**config.mk**
```make
export PLATFORM = ihp-sg13g2
export DESIGN_NAME = ld_alloc
export DESIGN_NICKNAME = d
export VERILOG_FILES = /design/src/rtl/ld_alloc_pkg.sv /design/src/rtl/ld_first_free.sv /design/src/rtl/ld_alloc.sv
export SDC_FILE = /design/constraint.sdc
export NUM_CORES = 1
export LEC_CHECK = 0
export BUFFER_PORTS_ARGS = -buffer_cell sg13g2_buf_2
export CAP_MARGIN = 20
export CORE_ASPECT_RATIO = 1.1
export CORE_MARGIN = 35
export CORE_UTILIZATION = 57
export CTS_CLUSTER_DIAMETER = 80
export CTS_CLUSTER_SIZE = 4
export DETAILED_ROUTE_END_ITERATION = 7
export PLACE_DENSITY_LB_ADDON = 0.3
export SLEW_MARGIN = 10
export SYNTH_ARGS = -nofsm -noshare
export SYNTH_HDL_FRONTEND = slang
export SYNTH_HIERARCHICAL = 1
export SYNTH_SLANG_ARGS = --single-unit
```
**constraint.sdc**
```tcl
create_clock -name clk_i -period 2.4 [get_ports clk_i]
set_clock_uncertainty 0.15 [all_clocks]
set_input_delay 0.6 -clock clk_i [delete_from_list [all_inputs] [get_ports clk_i]]
set_output_delay 0.6 -clock clk_i [all_outputs]
set_load 0.02 [all_outputs]
```
**src/rtl/ld_alloc_pkg.sv**
```systemverilog
// Shared types for the linked-data slot allocator.
//   alloc_state_e : offer FSM state (no offer pending / offer pending)
package ld_alloc_pkg;

  typedef enum logic {
    StIdle  = 1'b0,
    StOffer = 1'b1
  } alloc_state_e;

endpackage

```
**src/rtl/ld_first_free.sv**
```systemverilog
// Combinational find-first-set with a rotating start position.
//   vec_i    : candidate vector, bit i set = slot i selectable
//   offset_i : first index examined; the search wraps past Width-1 to 0
//   idx_o    : first set index at or after offset_i (0 when none)
//   found_o  : at least one bit of vec_i is set
module ld_first_free #(
  parameter int unsigned Width = 16,
  localparam int unsigned IdxW = $clog2(Width)
) (
  input  logic [Width-1:0] vec_i,
  input  logic [IdxW-1:0]  offset_i,
  output logic [IdxW-1:0]  idx_o,
  output logic             found_o
);

  always_comb begin : p_find
    int unsigned pos;
    found_o = 1'b0;
    idx_o   = '0;
    pos     = 0;
    for (int unsigned k = 0; k < Width; k++) begin
      // offset_i is always below Width, so one subtraction is enough to wrap
      pos = 32'(offset_i) + k;
      if (pos >= Width) begin
        pos = pos - Width;
      end
      if (!found_o && vec_i[pos]) begin
        found_o = 1'b1;
        idx_o   = IdxW'(pos);
      end
    end
  end

endmodule

```
**src/rtl/ld_alloc.sv**
```systemverilog
// Free-slot allocator for the linked-data table. One free index is reserved
// and offered at a time on a valid/ready port; slots come back through a
// single release port.
//   alloc_valid_o/alloc_ready_i/alloc_idx_o : registered offer of a reserved slot
//   rel_valid_i/rel_idx_i                   : release of a busy slot
//   rel_err_o                               : one-cycle pulse after an illegal release
//   free_o                                  : slot neither busy nor offered
//   num_busy_o, full_o, empty_o             : occupancy of handshaked slots
module ld_alloc
  import ld_alloc_pkg::*;
#(
  parameter int unsigned MaxTxns    = 16,
  parameter bit          RoundRobin = 1'b0,
  localparam int unsigned IdxW      = $clog2(MaxTxns),
  localparam int unsigned CntW      = $clog2(MaxTxns + 1)
) (
  input  logic               clk_i,
  input  logic               rst_ni,
  output logic               alloc_valid_o,
  input  logic               alloc_ready_i,
  output logic [IdxW-1:0]    alloc_idx_o,
  input  logic               rel_valid_i,
  input  logic [IdxW-1:0]    rel_idx_i,
  output logic               rel_err_o,
  output logic [MaxTxns-1:0] free_o,
  output logic [CntW-1:0]    num_busy_o,
  output logic               full_o,
  output logic               empty_o
);

  localparam int unsigned PadW = 2 ** IdxW;

  alloc_state_e     state_q, state_d;
  logic [MaxTxns-1:0] free_q, free_d;
  logic [IdxW-1:0]  idx_q, idx_d;
  logic [IdxW-1:0]  rr_q, rr_d;
  logic [CntW-1:0]  num_busy_q, num_busy_d;
  logic             rel_err_q, rel_err_d;

  logic             hs;
  logic             load;
  logic             rel_ok;
  logic [PadW-1:0]  free_pad;
  logic [IdxW-1:0]  idx_inc;
  logic [IdxW-1:0]  search_off;
  logic [IdxW-1:0]  pick_idx;
  logic             pick_found;

  assign hs = (state_q == StOffer) && alloc_ready_i;

  // Padded copy so out-of-range release indices read a harmless zero.
  assign free_pad = PadW'(free_q);

  // Legal only for a busy slot: in range, not free, and not the pending offer.
  assign rel_ok = rel_valid_i && (32'(rel_idx_i) < MaxTxns) && !free_pad[rel_idx_i] &&
                  !((state_q == StOffer) && (rel_idx_i == idx_q));

  assign idx_inc = (idx_q == IdxW'(MaxTxns - 1)) ? '0 : idx_q + IdxW'(1);

  // On a handshake the pointer moves in the same cycle, so search from the
  // updated position to keep back-to-back allocation in round-robin order.
  assign search_off = RoundRobin ? (hs ? idx_inc : rr_q) : '0;

  // Searching the registered vector means a slot released this cycle is
  // not selectable until the next one.
  ld_first_free #(
    .Width (MaxTxns)
  ) u_first_free (
    .vec_i    (free_q),
    .offset_i (search_off),
    .idx_o    (pick_idx),
    .found_o  (pick_found)
  );

  assign load = pick_found && ((state_q == StIdle) || hs);

  // FSM state register
  always_ff @(posedge clk_i or negedge rst_ni) begin
    if (!rst_ni) begin
      state_q <= StIdle;
    end else begin
      state_q <= state_d;
    end
  end

  // FSM next state
  always_comb begin
    state_d = state_q;
    unique case (state_q)
      StIdle:  if (pick_found) state_d = StOffer;
      StOffer: if (hs && !pick_found) state_d = StIdle;
      default: state_d = StIdle;
    endcase
  end

  // FSM outputs
  always_comb begin
    alloc_valid_o = (state_q == StOffer);
  end

  // Datapath next state
  always_comb begin
    free_d = free_q;
    if (rel_ok) begin
      free_d[rel_idx_i] = 1'b1;
    end
    // The picked slot is free in free_q, so it never collides with the release.
    if (load) begin
      free_d[pick_idx] = 1'b0;
    end
    idx_d      = load ? pick_idx : idx_q;
    rr_d       = (RoundRobin && hs) ? idx_inc : rr_q;
    num_busy_d = num_busy_q + CntW'(hs) - CntW'(rel_ok);
    rel_err_d  = rel_valid_i && !rel_ok;
  end

  always_ff @(posedge clk_i or negedge rst_ni) begin
    if (!rst_ni) begin
      free_q     <= '1;
      idx_q      <= '0;
      rr_q       <= '0;
      num_busy_q <= '0;
      rel_err_q  <= 1'b0;
    end else begin
      free_q     <= free_d;
      idx_q      <= idx_d;
      rr_q       <= rr_d;
      num_busy_q <= num_busy_d;
      rel_err_q  <= rel_err_d;
    end
  end

  assign alloc_idx_o = idx_q;
  assign rel_err_o   = rel_err_q;
  assign free_o      = free_q;
  assign num_busy_o  = num_busy_q;
  assign full_o      = (num_busy_q == CntW'(MaxTxns));
  assign empty_o     = (num_busy_q == '0);

endmodule

```
==> qor.csv <==
stage,metric,value,unit
status,status,finished with violations,
status,failing checks,setup timing,
die,Total Die Area,32600,sq um
worst_setup_path,"Slowest-stage cell, CP",a221oi_1,
grt,first-pass GRT wire length,27700,microns
timing,hold slack,157,ps
die,Tap Cells,0,
logic_synthesis,Synth top area share,19.0,%
timing,post-route setup slack,-112,ps
layout,Multi-input gate area,4970,sq um
timing,Slew HR,90.5,%
worst_setup_path,CP Launch Type,flip-flop,
route,Avg Vias per Cell,7.35,
route,WL/cell,30.3,microns
logic_synthesis,syn_area_per_cell,14.4,sq um
grt,initial antenna violation count,0,
logic_synthesis,Syn Inst Count,484,
clocking,clock buffer count from CTS,5,
clocking,H-Tree Depth,2,
worst_setup_path,worst reg2reg setup slack,-110,ps
clocking,"CTS clk-pin slew, worst paths",50,ps
grt,Total GRT Usage,7.18,%
min_path,Min-Delay Path Depth,1,
pwr,Pleak,276,nW
logic_synthesis,mapped cell area,6970,sq um
die,die span in y,186,microns
logic_synthesis,post-synth top area cell,dfrbpq_1,
die,Die W,175,microns
timing,Final setup violation count,17,
worst_setup_path,Worst R2R Path Depth,17,
logic_synthesis,yosys warns,4,
pwr,total power,0.00363,W
route,Post-DRT Antenna Nets,0,
min_path,HP Class,reg2reg,
die,IO Count,37,
layout,Reg area,1330,sq um
die,Cell Rows,29,
timing,Final Hold Fails,0,
layout,nets@finish,604,
worst_setup_path,critical path arrival,2430,ps
clocking,CTS tree,built,
logic_synthesis,#FFs+latches synth,27,
worst_setup_path,worst stage delay on the critical path,250,ps
clocking,"Clk Latency, worst-skew pair",200,ps
route,DRC Markers,0,
worst_setup_path,worst r2r src,free_o[7],
placed_design,Placed Cells,548,
min_path,Hold Crit Start,num_busy_o[3],
worst_setup_path,Worst Setup End Kind,flip-flop,
layout,area delta synth->final,11.2,%
timing,max-fanout violation count,0,
timing,max-slew violation count,0,
grt,maximum number of pins on one net before global-route repair,56,
layout,ant diodes,0,
placed_design,RePlAce Congestion,0.512,
placed_design,DP HPWL,13800,microns
clocking,Max clock buf depth,2,
logic_synthesis,top_reg_cell synth,dfrbpq_1,
die,Initial Utilization,60.5,%
timing,Fin Setup TNS,-1050,ps
min_path,Hold EP,num_busy_o[3],
grt,global route overflow,0,
pwr,Max VDD drop,9.99,mV
route,drt initial violations,304,
layout,Finished Core Util,67.3,%
timing,period utilization,105,%
timing,Achievable Freq,398,MHz
job,MaxCap Viol Count,0,
clocking,clock sink total,27,
timing,RSZ-0062 raised after global routing,true,
timing,worst-margin pin slew,238,ps
route,total wire length,18000,microns
placed_design,Port Buffer Count,36,
worst_setup_path,CP max FO,3,
worst_setup_path,"Data required, critical path",2320,ps
worst_setup_path,crit-path cells,inv_1 -> mux4_1 -> mux2_2 -> a221oi_1 -> buf_1 -> and2_1 -> nand4_1 -> buf_1 -> o21ai_1 -> o21ai_1 -> nand4_1 -> buf_2 -> nand4_1 -> inv_2 -> buf_1 -> nand2_1 -> o21ai_1,
route,via count,4375,
logic_synthesis,largest cells by area after synthesis,"dfrbpq_1 (19%), mux4_1 (19%), mux2_1 (8.8%)",
layout,share of layout cells above drive strength 1,12.8,%
logic_synthesis,Synth cell types,35,
clocking,root buf cell,buf_4,
layout,number of fill cells in the layout,591,
worst_setup_path,Worst R2R End,free_o[12],
worst_setup_path,critical path class,reg2reg,
grt,number of global-route vias before repair,4003,
logic_synthesis,"Seq/Total Area, Yosys",19.0,%
timing,minimum clock period,2510,ps
route,drt pass-1 iters,5,
die,Core Box Area,11500,sq um
pwr,Cell Pwr Density,469,nW/um^2
layout,Finished Layout Cells,595,
registers in the layout, indices dropped and copies added (netlist names):
name,cells
free_o,16
num_busy_o,5
rel_err_o,1
alloc_idx_o,4
alloc_valid_o,1
power breakdown:
part,total (W),internal [W],switching [W]
Sequential,0.000981,0.000873,0.000108
Clock,0.000186,0.0000787,0.000107
Combinational,0.00247,0.00108,0.00139
kinds of logic after synthesis:
family	Yosys count	synth area share (%)
AND/OR/NAND/NOR	207	26.8
other	1	0.104
buffers and inverters	79	10.7
multiplexers	68	27.4
AO/OA/AOI/OAI	83	12.1
flip-flops	27	19.0
XOR/XNOR	19	3.95
critical path: cells and delay by family (launching register included):
family          cells  cell delay, ps
simple gates        5             550
compound gates      4             550
buf+inv             6             560
mux                 2             350
flops               1             210
how the worst max path moves through the flow:
stage,startpoint,to,slack (ps)
detailed placement,free_o[10],free_o[15],-170
global placement,free_o[10],free_o[11],-170
global route,free_o[7],free_o[9],-250
finish,free_o[7],free_o[12],-110
CTS,free_o[10],free_o[11],-10
floorplan,free_o[10],free_o[11],3
cells in the mapped netlist, types with 18 or more instances:
cell,number
dfrbpq_1,27
mux2_1,34
o21ai_1,36
nand2_1,44
a21oi_1,20
nand3_1,18
nor4_1,21
inv_1,31
nor2_1,27
buf_1,18
mux4_1,34
stage by stage:
stage | instance area (sq um) | worst slack (ps)
2_1_floorplan | 7010 | 2.57
3_3_place_gp | 7290 | -171
3_5_place_dp | 7290 | -168
4_1_cts | 7580 | -11.6
5_1_grt | 7750 | -251
6_report | 7750 | -112
per-layer routing:
layer	vias up	wire [microns]	part of all wire (%)	track usage (%)
Metal1	2032	-	-	-
Metal2	2023	8850	49	19.0
Metal3	320	7280	40	10.2
Metal4	0	1890	10	0.544
Metal5	-	0	0	0
layout make-up:
| cell class | count | share of cell area [%] |
|---|---|---|
| Multi-Input combinational cell | 377 | 64.1 |
| Tie cell | 4 | 0.374 |
| Inverter | 33 | 2.43 |
| Timing Repair Buffer | 148 | 15.0 |
| Clock inverter | 1 | 0.0702 |
| Clock buffer | 5 | 0.936 |
| Sequential cell | 27 | 17.2 |
cells in the final DEF, fill, tap and decap left out, drive strengths merged:
cell type,count
and3,3
buf,153
mux4,34
or4,1
nand3,18
a21oi,20
inv,34
a221oi,10
nor2b,16
nand2,44
nor3,18
nor4,22
and4,1
mux2,34
o21ai,36
nand4,11
nand3b,1
dfrbpq,27
a22oi,13
a21o,4
xor2,7
tielo,4
nor2,27
or3,4
nand2b,15
or2,9
xnor2,12
and2,17
timing repair:
item                       CTS  global route
hold endpoints to repair     0             0
gates cloned                 0             0
hold buffers                 0             0
resized for setup            7            18
setup endpoints to repair   17            20
setup buffers               26            19
pin swaps                   12            23
Power figures use the tool's default switching activity.
